==> src/rtl/seg_display_driver.sv <==
// Multiplexed seven-segment driver: hex or binary-to-BCD decimal display with
// leading-zero blanking, per-digit blink and decimal points, scanned one digit per slot.
module seg_display_driver #(
   parameter int DIGIT_CNT = 8,
   parameter int SCAN_DIV  = 100000,
   parameter int BLINK_DIV = 25000000
) (
   input  logic                   clk_100M,
   input  logic                   reset,
   input  logic                   load_valid,
   output logic                   load_ready,
   input  logic [4*DIGIT_CNT-1:0] number,
   input  logic                   dec_mode,
   input  logic                   blank_lz,
   input  logic [DIGIT_CNT-1:0]   blink_mask,
   input  logic [DIGIT_CNT-1:0]   dp,
   output logic                   busy,
   output logic [DIGIT_CNT-1:0]   digit,
   output logic [7:0]             segment
);

   localparam int NUM_W   = 4 * DIGIT_CNT;
   localparam int BCD_DIG = DIGIT_CNT + DIGIT_CNT / 4 + 1;
   localparam int BCD_W   = 4 * BCD_DIG;
   localparam int IDX_W   = (DIGIT_CNT > 1) ? $clog2(DIGIT_CNT) : 1;
   localparam int SCAN_W  = $clog2(SCAN_DIV);
   localparam int BLINK_W = $clog2(BLINK_DIV);
   localparam int CNT_W   = $clog2(NUM_W);

   localparam logic [SCAN_W-1:0]  SCAN_MAX  = SCAN_W'(SCAN_DIV - 1);
   localparam logic [BLINK_W-1:0] BLINK_MAX = BLINK_W'(BLINK_DIV - 1);
   localparam logic [IDX_W-1:0]   IDX_MAX   = IDX_W'(DIGIT_CNT - 1);
   localparam logic [CNT_W-1:0]   CNT_MAX   = CNT_W'(NUM_W - 1);

   typedef enum logic [1:0] {IDLE, CONVERT, UPDATE} state_t;

   function automatic logic [BCD_W-1:0] add3(input logic [BCD_W-1:0] v);
      logic [BCD_W-1:0] r;
      r = v;
      for (int i = 0; i < BCD_DIG; i++) begin
         if (r[4*i +: 4] >= 4'd5) r[4*i +: 4] = r[4*i +: 4] + 4'd3;
      end
      return r;
   endfunction

   function automatic logic [6:0] seg7(input logic [3:0] nib);
      case (nib)
         4'h0: seg7 = 7'h3F;
         4'h1: seg7 = 7'h06;
         4'h2: seg7 = 7'h5B;
         4'h3: seg7 = 7'h4F;
         4'h4: seg7 = 7'h66;
         4'h5: seg7 = 7'h6D;
         4'h6: seg7 = 7'h7D;
         4'h7: seg7 = 7'h07;
         4'h8: seg7 = 7'h7F;
         4'h9: seg7 = 7'h6F;
         4'hA: seg7 = 7'h77;
         4'hB: seg7 = 7'h7C;
         4'hC: seg7 = 7'h39;
         4'hD: seg7 = 7'h5E;
         4'hE: seg7 = 7'h79;
         default: seg7 = 7'h71;
      endcase
   endfunction

   state_t               state_q, state_d;
   logic [SCAN_W-1:0]    scan_q, scan_d;
   logic [BLINK_W-1:0]   blink_cnt_q, blink_cnt_d;
   logic                 phase_q, phase_d;
   logic [IDX_W-1:0]     idx_q, idx_d;
   logic [NUM_W-1:0]     disp_q, disp_d;
   logic                 ovf_q, ovf_d;
   logic                 lz_q, lz_d;
   logic [DIGIT_CNT-1:0] blink_q, blink_d;
   logic [DIGIT_CNT-1:0] dp_q, dp_d;
   logic                 pend_lz_q, pend_lz_d;
   logic [DIGIT_CNT-1:0] pend_blink_q, pend_blink_d;
   logic [DIGIT_CNT-1:0] pend_dp_q, pend_dp_d;
   logic [NUM_W-1:0]     bin_q, bin_d;
   logic [BCD_W-1:0]     bcd_q, bcd_d;
   logic [CNT_W-1:0]     cnt_q, cnt_d;
   logic [DIGIT_CNT-1:0] digit_q, digit_d;
   logic [7:0]           seg_q, seg_d;

   logic [BCD_W-1:0]     bcd_adj;
   logic [3:0]           nib;
   logic                 hi_zero;
   logic                 blanked;

   assign load_ready = (state_q == IDLE);
   assign busy       = (state_q != IDLE);
   assign digit      = digit_q;
   assign segment    = seg_q;

   always_comb begin
      state_d      = state_q;
      scan_d       = scan_q + SCAN_W'(1);
      blink_cnt_d  = blink_cnt_q + BLINK_W'(1);
      phase_d      = phase_q;
      idx_d        = idx_q;
      disp_d       = disp_q;
      ovf_d        = ovf_q;
      lz_d         = lz_q;
      blink_d      = blink_q;
      dp_d         = dp_q;
      pend_lz_d    = pend_lz_q;
      pend_blink_d = pend_blink_q;
      pend_dp_d    = pend_dp_q;
      bin_d        = bin_q;
      bcd_d        = bcd_q;
      cnt_d        = cnt_q;
      bcd_adj      = add3(bcd_q);

      if (scan_q == SCAN_MAX) begin
         scan_d = '0;
         idx_d  = (idx_q == IDX_MAX) ? '0 : idx_q + IDX_W'(1);
      end
      if (blink_cnt_q == BLINK_MAX) begin
         blink_cnt_d = '0;
         phase_d     = ~phase_q;
      end

      case (state_q)
         IDLE: begin
            if (load_valid) begin
               if (dec_mode) begin
                  // Decimal config is parked until the converted value lands.
                  pend_lz_d    = blank_lz;
                  pend_blink_d = blink_mask;
                  pend_dp_d    = dp;
                  bin_d        = number;
                  bcd_d        = '0;
                  cnt_d        = '0;
                  state_d      = CONVERT;
               end else begin
                  disp_d  = number;
                  ovf_d   = 1'b0;
                  lz_d    = blank_lz;
                  blink_d = blink_mask;
                  dp_d    = dp;
               end
            end
         end
         CONVERT: begin
            bcd_d = {bcd_adj[BCD_W-2:0], bin_q[NUM_W-1]};
            bin_d = bin_q << 1;
            cnt_d = cnt_q + CNT_W'(1);
            if (cnt_q == CNT_MAX) state_d = UPDATE;
         end
         UPDATE: begin
            disp_d  = bcd_q[NUM_W-1:0];
            ovf_d   = |bcd_q[BCD_W-1:NUM_W];
            lz_d    = pend_lz_q;
            blink_d = pend_blink_q;
            dp_d    = pend_dp_q;
            state_d = IDLE;
         end
         default: state_d = IDLE;
      endcase

      // Digit at idx and everything above it are zero when the shifted register is empty.
      nib     = disp_q[4*idx_q +: 4];
      hi_zero = ((disp_q >> (4*idx_q)) == '0);
      blanked = (phase_q & blink_q[idx_q]) |
                (lz_q & ~ovf_q & (idx_q != '0) & hi_zero);
      digit_d = blanked ? '0 : (DIGIT_CNT'(1) << idx_q);
      seg_d   = {dp_q[idx_q], ovf_q ? 7'h40 : seg7(nib)};
   end

   always_ff @(posedge clk_100M) begin
      if (reset) begin
         state_q      <= IDLE;
         scan_q       <= '0;
         blink_cnt_q  <= '0;
         phase_q      <= 1'b0;
         idx_q        <= '0;
         disp_q       <= '0;
         ovf_q        <= 1'b0;
         lz_q         <= 1'b0;
         blink_q      <= '0;
         dp_q         <= '0;
         pend_lz_q    <= 1'b0;
         pend_blink_q <= '0;
         pend_dp_q    <= '0;
         bin_q        <= '0;
         bcd_q        <= '0;
         cnt_q        <= '0;
         digit_q      <= DIGIT_CNT'(1);
         seg_q        <= 8'h3F;
      end else begin
         state_q      <= state_d;
         scan_q       <= scan_d;
         blink_cnt_q  <= blink_cnt_d;
         phase_q      <= phase_d;
         idx_q        <= idx_d;
         disp_q       <= disp_d;
         ovf_q        <= ovf_d;
         lz_q         <= lz_d;
         blink_q      <= blink_d;
         dp_q         <= dp_d;
         pend_lz_q    <= pend_lz_d;
         pend_blink_q <= pend_blink_d;
         pend_dp_q    <= pend_dp_d;
         bin_q        <= bin_d;
         bcd_q        <= bcd_d;
         cnt_q        <= cnt_d;
         digit_q      <= digit_d;
         seg_q        <= seg_d;
      end
   end

endmodule

==> config.mk <==
export PLATFORM = ihp-sg13g2
export DESIGN_NAME = seg_display_driver
export DESIGN_NICKNAME = d
export VERILOG_FILES = /design/src/rtl/seg_display_driver.sv
export SDC_FILE = /design/constraint.sdc
export NUM_CORES = 1
export LEC_CHECK = 0
export BUFFER_PORTS_ARGS = -buffer_cell sg13g2_buf_4
export CAP_MARGIN = 20
export CORE_UTILIZATION = 60
export CTS_CLUSTER_DIAMETER = 30
export DETAILED_ROUTE_END_ITERATION = 10
export PLACE_DENSITY_LB_ADDON = 0.3
export SETUP_SLACK_MARGIN = 0.02
export SKIP_CTS_REPAIR_TIMING = 1
export SKIP_LAST_GASP = 1
export SYNTH_ARGS = -nofsm -noshare
export SYNTH_HDL_FRONTEND = slang
export SYNTH_SLANG_ARGS = --single-unit
export TNS_END_PERCENT = 10
==> constraint.sdc <==
create_clock -name clk_100M -period 4.3 [get_ports clk_100M]
set_clock_uncertainty 0.05 [all_clocks]
set_input_delay 1.075 -clock clk_100M [delete_from_list [all_inputs] [get_ports clk_100M]]
set_output_delay 1.075 -clock clk_100M [all_outputs]
set_load 0.005 [all_outputs]
==> results of run 1 <==
state kept, by name (all words and copies together) (netlist names):
name	count
ovf_q	1
pend_blink_q	8
digit	8
blink_cnt_q	25
lz_q	1
idx_q	3
bcd_q	44
bin_q	32
cnt_q	5
phase_q	1
pend_dp_q	8
disp_q	32
pend_lz_q	1
blink_q	8
segment	8
state_q	2
scan_q	17
dp_q	8
per-layer routing:
| layer | GRT usage (%) | up-vias | wire [um] |
|---|---|---|---|
| Metal1 | - | 4891 | - |
| Metal2 | 29.91 | 4280 | 22040 |
| Metal3 | 14.91 | 280 | 15140 |
| Metal4 | 0.1913 | 4 | 1691 |
| Metal5 | 0 | - | 12 |
path summary, 6_finish.rpt:
kind / end / cells after the start / from / slack [ns]
worst max-delay path: bin_q[23]$_SDFFE_PP0P_ / 9 / load_valid / 2.01
worst min-delay path: pend_blink_q[1]$_SDFFE_PP0P_ / 2 / pend_blink_q[1]$_SDFFE_PP0P_ / 0.25
worst max register to register: digit[2]$_SDFF_PP0_ / 8 / idx_q[0]$_SDFFE_PP0P_ / 2.13
worst min register to register: pend_blink_q[1]$_SDFFE_PP0P_ / 2 / pend_blink_q[1]$_SDFFE_PP0P_ / 0.25
placed cells by master (no fill, tap or decap), types with 17 or more instances in the layout:
cell type,Yosys,layout
nor2_1,263,263
nand2_1,113,113
buf_1,111,86
xor2_1,38,38
nand3_1,30,30
nor3_1,99,99
buf_4,2,70
dfrbpq_1,212,212
mux2_1,94,94
a22oi_1,20,20
xnor2_1,18,18
tiehi,1,212
o21ai_1,65,65
a21oi_1,60,60
buf_16,0,82
inv_1,14,27
or2_1,17,17
cells by family (layout without fill, tap and decap cells):
group                  count (synthesis)  count (layout)
AND/OR/NAND/NOR                      594             594
other                                  1             212
XOR/XNOR                              56              56
buffers and inverters                134             290
flip-flops                           212             212
multiplexers                         101             101
AO/OA/AOI/OAI                        154             154
worst max-delay path, cell delays in order:
cell     delay, ns
buf_4         0.08
a21oi_1       0.07
nor2_1        0.25
buf_1         0.24
buf_1         0.21
buf_1         0.18
buf_1         0.20
nor2_1        0.07
nor3_1        0.11
per-stage QoR:
step	hold WS [ns]	cells	total power (W)	util, %	setup slack [ns]
floorplan	0.2246	1463	0.002995	-	2.245
global placement	0.2359	1500	0.003087	68.08	1.713
detailed placement	0.2397	1500	0.003096	68.08	1.653
CTS	0.2449	1619	0.007009	80.41	2.053
global route	0.2550	1619	0.007157	80.41	1.892
finish	0.2454	1619	0.007002	80.41	2.013
area by class of cell:
class                   instances  area [sq um]
clock buffers                  91          3932
clock inverters                28         194.1
fillers                      1183          6550
inverters                      14         76.20
multi-input cells             905          9117
flip-flops and latches        212         10390
tie cells                     212          1539
repair buffers                157          1649
where the power goes:
part | internal, W | total, W | switching [W]
registers | 0.00276 | 0.00280 | 0.0000349
logic | 0.000127 | 0.000296 | 0.000169
clock network | 0.00294 | 0.00391 | 0.000968
==> results.md, run 1 <==
* Status: complete, but fails checks
* Failing checks: fanout limit
* # rows at between 40 and 50
* Port buffer count at 70
* Via count at 9455
* Die Area at around 48000 sq um
* Fraction of layout cells with a size suffix above 1 at between 10 and 15%
* Placed cell areas at 22770 sq um
* CP Class: primary input to flip-flop
* Final ANT Viol Nets at 0
* Simple-gate portion of the synthesized area at about a quarter
* Post-route cell area at 26890 sq um
* Synth Register Bits at ~210
* Number of distinct library cells after synthesis at 33
* Clock root buffer: buf_8
* Area grow syn2layout at 31.19%
* Slew Limit Fails at 0
* GRT Residual Overflow at 0
* Initial DRC Count at 583
* Die span in y at approximately 220 um
* Max clock buf depth at 3
* Core Footprint at between 30000 and 40000 sq um
* Die X at 219.8 um
* Max_cap viols at 0
* Final Hold Vio Count at 0
* CP arrival at between 2 and 2.5 ns
* Io pins at between 70 and 80
* Maximum clock frequency at 0.4372 GHz
* Cell area after synthesis at slightly above 20000 sq um
* Mean Syn Cell Area at about 16 sq um
* # nets final at about 1600
* Inserted Clock Buffers at between 70 and 80
* Initial Util at about three fifths
* WL final at 38.88 mm
* Gp weighted congestion at 0.4805
* Startpoint type of the worst setup path: primary input
* Tapcell Cnt at 0
* Setup TNS at 0 ns
* Slew @ Worst Pin at roughly 0.38 ns
* Initial antenna violation count at 0
* Peak supply drop at 0.002786 V
* # diodes at 0
* Hold Path Class: flip-flop to flip-flop
* Yosys warning total at 1
* Sequential area share after synthesis at between 50% and 60%
* Max-slew headroom at between 80% and 90%
* H-tree levels at 4
* DR WL/cell at between 20 and 25 um
* DRT Pass-1 Iters at 5
* CTS tree: built
* Area contributors post-synth: dfrbpq_1, nor2_1, mux2_1, nor3_1, nand2_1
* Setup Viol. Count Final at 0
* Synth area leader: dfrbpq_1
* Drt drc at 0
* CTS clk-pin slew, worst paths at roughly 0.020 ns
* HPWL after detailed placement at ~27 mm
* Mux contribution to synthesized area at around a tenth
* GRT Overall Usage at between 10% and 20%
* Unrepaired setup endpoints after global routing: no
* PwrDens at roughly 260 nW/um^2
* Main combinational cell family by area after synthesis: simple AND/OR/NAND/NOR gates
* Period utilisation layout at ~53%
* Global-route wire length before repair at around 63 mm
* Via density at slightly below 6
* Post-synthesis xor/xnor area fraction at 3.965%
* Predominant post-synthesis flop cell: dfrbpq_1
* Post-Synthesis Cells at 1252
* Largest net degree at the start of global routing at 17
* Compound-Gate Fraction of Synth Area at 7.184%
* Top post-synthesis cells by count: nor2_1, dfrbpq_1, nand2_1
* Clock Sinks at between 200 and 250
* P_leak at about 650 nW
* Crit end category: flip-flop
* Vias in the first global route at approximately 9500
* Tmin final at roughly 2.3 ns
* CP Data Required Time at around 4.5 ns
* Max-fanout violation count at 1
* Most common cell in the netlist: nor2_1
* Max FO, Critical Path at 8
* Clock latency on the worst-skew pair at ~0.4 ns
* Area fraction of the dominant cell type after synthesis at about half
Note: power is estimated with default switching activity, not from simulation.
==> inputs of run 2 (changes only) <==
Clock period 4.3 ns to 2.3 ns, I/O delays scaled along.
==> results.md, run 2 (synthesized netlist as in run 1, its figures left out) <==
* Hold Slack at roughly 0.25 ns
* DR WL/cell at between 20 and 25 um
* Via density at around 6
* CTS clk-pin slew, worst paths at around 0.020 ns
* Setup Viol. Count Final at 0
* Final Hold Vio Count at 0
* Failing checks: fanout limit
* Status: complete, but fails checks
* Hold Path Class: flip-flop to flip-flop
* Inserted Clock Buffers at 76
* GRT Overall Usage at roughly 11%
* Tapcell Cnt at 0
* Initial Util at between 60% and 70%
* Core Footprint at between 30000 and 40000 sq um
* Unrepaired setup endpoints after global routing: no
* Clock root buffer: buf_8
* GRT Residual Overflow at 0
* Max FFs per register at 44
* Die span in y at approximately 220 um
* # rows at 48
* Most flop-heavy register: bcd_q
* Tmin final at 1.769 ns
* Worst hold stages at 2
* Post-Place Cells at between 1500 and 2000
* Tot Pwr at 0.01302 W
* DRT Pass-1 Iters at 5
* # diodes at 0
* CP arrival at roughly 2 ns
* Slew @ Worst Pin at approximately 0.45 ns
* Metal3 WL at between 15 and 20 mm
* Slew Limit Fails at 0
* Fraction of layout cells with a size suffix above 1 at between 10% and 20%
* Most frequent cells in the layout: nor2_1, dfrbpq_1, tiehi
* CTS tree: built
* WL final at between 30 and 40 mm
* WL Metal2 at ~22 mm
* Vias in the first global route at between 9000 and 10000
* Via count at just under 10000
* # nets final at between 1500 and 2000
* Setup crit start: idx_q[1]$_SDFFE_PP0P_
* Final ANT Viol Nets at 0
* Reg2Reg Depth at 7
* Max_cap viols at 0
* CP Class: flip-flop to flip-flop
* HPWL after detailed placement at ~27 mm
* Io pins at 71
* Crit end category: flip-flop
* Commonest non-fill, non-tap cell in the layout: nor2_1
* Peak supply drop at 0.007555 V
* Area grow syn2layout at 31.93%
* Largest net degree at the start of global routing at 17
* Global-route wire length before repair at 63.87 mm
* Post-Layout Cell Count at roughly 1600
* WL Metal4 at between 2 and 2.5 mm
* H-tree levels at 4
* P_leak at between 600 and 700 nW
* Max FO, Critical Path at 8
* Critical R2R Launch: idx_q[1]$_SDFFE_PP0P_
* Startpoint type of the worst setup path: flip-flop
* Clock Sinks at approximately 210
* Worst Hold Launch: pend_blink_q[4]$_SDFFE_PP0P_
* PwrDens at a little under 500 nW/um^2
* Largest regs: bcd_q: 44 flops, bin_q: 32 flops, disp_q: 32 flops
* Initial antenna violation count at 0
* Max-fanout violation count at 1
* Maximum clock frequency at between 0.5 and 0.6 GHz
* Period utilisation layout at between 70% and 80%
* Gp weighted congestion at between 0.4 and 0.5
* CP Data Required Time at about 2.5 ns
* Final core occ at 80.87%
* Drt drc at 0
* Max clock buf depth at 3
* Die Area at 48330 sq um
* Max-slew headroom at between 80% and 90%
* Initial DRC Count at ~650
* Clock latency on the worst-skew pair at between 0.3 and 0.4 ns
* Die X at approximately 220 um
* Port buffer count at 70
* Setup TNS at 0 ns
run 2: cell types whose count changed in the layout (fill, tap and decap cells not counted), sizes merged:
cell  before  now
buf      248  266
run 2: critical path, stage by stage (launching register included):
cell,delay [ns]
dfrbpq_1,0.28
buf_1,0.25
nor2_1,0.16
a22oi_1,0.27
and4_1,0.25
nand4_1,0.15
o21ai_1,0.18
nor2_1,0.06
run 2: final cells by class:
| class | instances | area (sq um) |
|---|---|---|
| flip-flops and latches | 212 | 10390 |
| multi-input cells | 905 | 9117 |
| fillers | 1172 | 6398 |
| clock buffers | 90 | 3886 |
| repair buffers | 176 | 1847 |
| tie cells | 212 | 1539 |
| clock inverters | 28 | 194.1 |
| inverters | 14 | 76.20 |
run 2: final timing paths:
kind / end / slack (ns)
max: digit[3]$_SDFF_PP0_ / 0.53
min: pend_blink_q[4]$_SDFFE_PP0P_ / 0.25
max reg2reg: digit[3]$_SDFF_PP0_ / 0.53
min reg2reg: pend_blink_q[4]$_SDFFE_PP0P_ / 0.25
run 2: power by group:
part	switching [W]	internal, W	total [W]
Sequential	0.0000652	0.00517	0.00523
Clock	0.00178	0.00543	0.00722
Combinational	0.000321	0.000249	0.000570
Total	0.00217	0.0108	0.0130
run 2: metal layers:
layer / up-vias / GRT usage, % / share of wire, %
Metal5: - / 0 / 0.083
Metal4: 3 / 0.4281 / 5.5
Metal3: 347 / 15.50 / 39
Metal2: 4385 / 30.20 / 55
Metal1: 4923 / - / -
run 2: per-stage QoR:
step	instance area [sq um]	setup WS, ns
finish	27050	0.5311
CTS	27050	0.5417
global placement	22960	0.3239
global route	27050	0.3752
floorplan	22030	0.7449
detailed placement	22960	0.2570
==> inputs of run 3 (changes only) <==
Settings changed: CORE_UTILIZATION 60 to 55.
Clock period 2.3 ns to 1.46 ns, I/O delays scaled along.
==> results.md, run 3 (synthesized netlist as in run 1, its figures left out) <==
* Status: complete, but fails checks
* Failing checks: fanout limit
* PwrDens at approximately 740 nW/um^2
* Reg area at 10390 sq um
* Clock root buffer: buf_8
* Die span in y at ~230 um
* Max FFs per register at between 40 and 50
* Max Used Layer: Metal4
* DR WL/cell at around 24 um
* Max clock buf depth at 3
* Fraction of layout cells with a size suffix above 1 at 14.10%
* WL Metal2 at 21.67 mm
* CP Class: flip-flop to flip-flop
* WL final at 39.40 mm
* Period utilisation layout at roughly 98%
* Post-route cell area at ~28000 sq um
* Io pins at 71
* Initial antenna violation count at 0
* Final core occ at between 70% and 80%
* Vias in the first global route at approximately 10000
* Most flop-heavy register: bcd_q
* Final Hold Vio Count at 0
* WL Metal4 at approximately 1.4 mm
* CTS clk-pin slew, worst paths at 0.02 ns
* Commonest non-fill, non-tap cell in the layout: nor2_1
* GRT Overall Usage at 10.21%
* Tapcell Cnt at 0
* DRT Pass-1 Iters at 4
* Maximum clock frequency at approximately 0.7 GHz
* # diodes at 0
* # rows at 50
* Max-slew headroom at between 80% and 90%
* Port buffer count at 70
* Filler cell count at 1439
* CP Data Required Time at 1.67 ns
* Most frequent cells in the layout: nor2_1, tiehi, dfrbpq_1
* Global-route wire length before repair at 63.17 mm
* Die Area at around 52000 sq um
* P_leak at 796.3 nW
* Hold Path Class: primary input to flip-flop
* Initial Util at a little under three fifths
* Max_cap viols at 0
* HPWL after detailed placement at 28.44 mm
* Unrepaired setup endpoints after global routing: yes
* Metal3 WL at about 16 mm
* Clock Sinks at ~210
* Peak supply drop at 0.01569 V
* Tmin final at between 1 and 1.5 ns
* CP arrival at 1.65 ns
* Crit end category: flip-flop
* Via density at around 5.7
* Die X at about 230 um
* CTS tree: built
* Footprint of the multi-input gates at about 9000 sq um
* Area grow syn2layout at 34.26%
* Max FO, Critical Path at 6
* Initial DRC Count at about 500
* Slew Limit Fails at 0
* H-tree levels at 4
* Inserted Clock Buffers at 80
* Via count at ~9500
* Gp weighted congestion at a little under 0.5
* Largest regs: bcd_q: 44 flops, bin_q: 32 flops, disp_q: 32 flops
* Final ANT Viol Nets at 0
* Placed cell areas at 23420 sq um
* Drt drc at 0
* Clock latency on the worst-skew pair at between 0.3 and 0.4 ns
* Startpoint type of the worst setup path: flip-flop
* Max-fanout violation count at 1
* Largest net degree at the start of global routing at 17
* Setup Viol. Count Final at 0
* Slew @ Worst Pin at about 0.30 ns
* # nets final at about 1700
* GRT Residual Overflow at 0
* Core Footprint at around 36000 sq um
==> run 3: cell count changes in the layout (fill, tap and decap cells not counted), moves of 2 or more <==
cell,before,now
buf_2,4,24
buf_8,11,20
inv_2,8,16
buf_4,73,79
dfrbpq_1,212,207
dfrbpq_2,0,5
inv_4,5,2
and2_1,11,9
and2_2,0,2
nor2b_1,5,3
nor2b_2,0,2
==> run 3: power by group <==
group / internal [W] / total (W) / switching, W
clock: 0.00827 / 0.0110 / 0.00277
sequential: 0.00814 / 0.00824 / 0.0000997
combinational: 0.000441 / 0.000963 / 0.000522
total: 0.0168 / 0.0202 / 0.00339
==> run 3: area by class of cell <==
cell class                 instances  area share, %
timing repair buffer             214          8.774
tie                              212          5.590
clock inverter                    32         0.7713
inverter                          14         0.2835
sequential                       212          37.77
clock buffer                      85          13.61
multi-input combinational        905          33.20
==> run 3: layer usage <==
| metal | track usage (%) | vias up |
|---|---|---|
| Metal2 | 26.33 | 4265 |
| Metal1 | - | 5011 |
| Metal4 | 0.2105 | 0 |
| Metal3 | 15.41 | 256 |
| Metal5 | 0 | - |
==> run 3: critical path, cell delays in order, from the launching register on <==
cell	delay (ns)
dfrbpq_2	0.19
and4_1	0.18
nand4_1	0.18
nor4_2	0.21
buf_2	0.15
buf_1	0.09
nand3_1	0.11
xor2_1	0.12
nor2_1	0.05
==> run 3: through the flow <==
step | std cells | setup slack (ns) | TNS (ns) | hold WS, ns | total power (W)
floorplan | 1463 | -0.009769 | -0.009769 | 0.2246 | 0.008821
global placement | 1546 | 0.02442 | 0 | 0.2354 | 0.009171
finish | 1674 | 0.02587 | 0 | 0.1063 | 0.02024
detailed placement | 1546 | -0.05802 | -0.2191 | 0.2400 | 0.009203
CTS | 1663 | -0.07613 | -0.4722 | 0.07606 | 0.02027
global route | 1674 | -0.08528 | -1.067 | 0.06260 | 0.02071
==> run 3: path summary, 6_finish.rpt <==
| check | startpoint | to | slack, ns | cells after the start |
|---|---|---|---|---|
| max | blink_cnt_q[3]$_SDFF_PP0_ | blink_cnt_q[19]$_SDFF_PP0_ | 0.03 | 8 |
| min | dp[2] | pend_dp_q[2]$_SDFFE_PP0P_ | 0.11 | 3 |
| max reg2reg | blink_cnt_q[3]$_SDFF_PP0_ | blink_cnt_q[19]$_SDFF_PP0_ | 0.03 | 8 |
| min reg2reg | pend_dp_q[0]$_SDFFE_PP0P_ | pend_dp_q[0]$_SDFFE_PP0P_ | 0.25 | 2 |
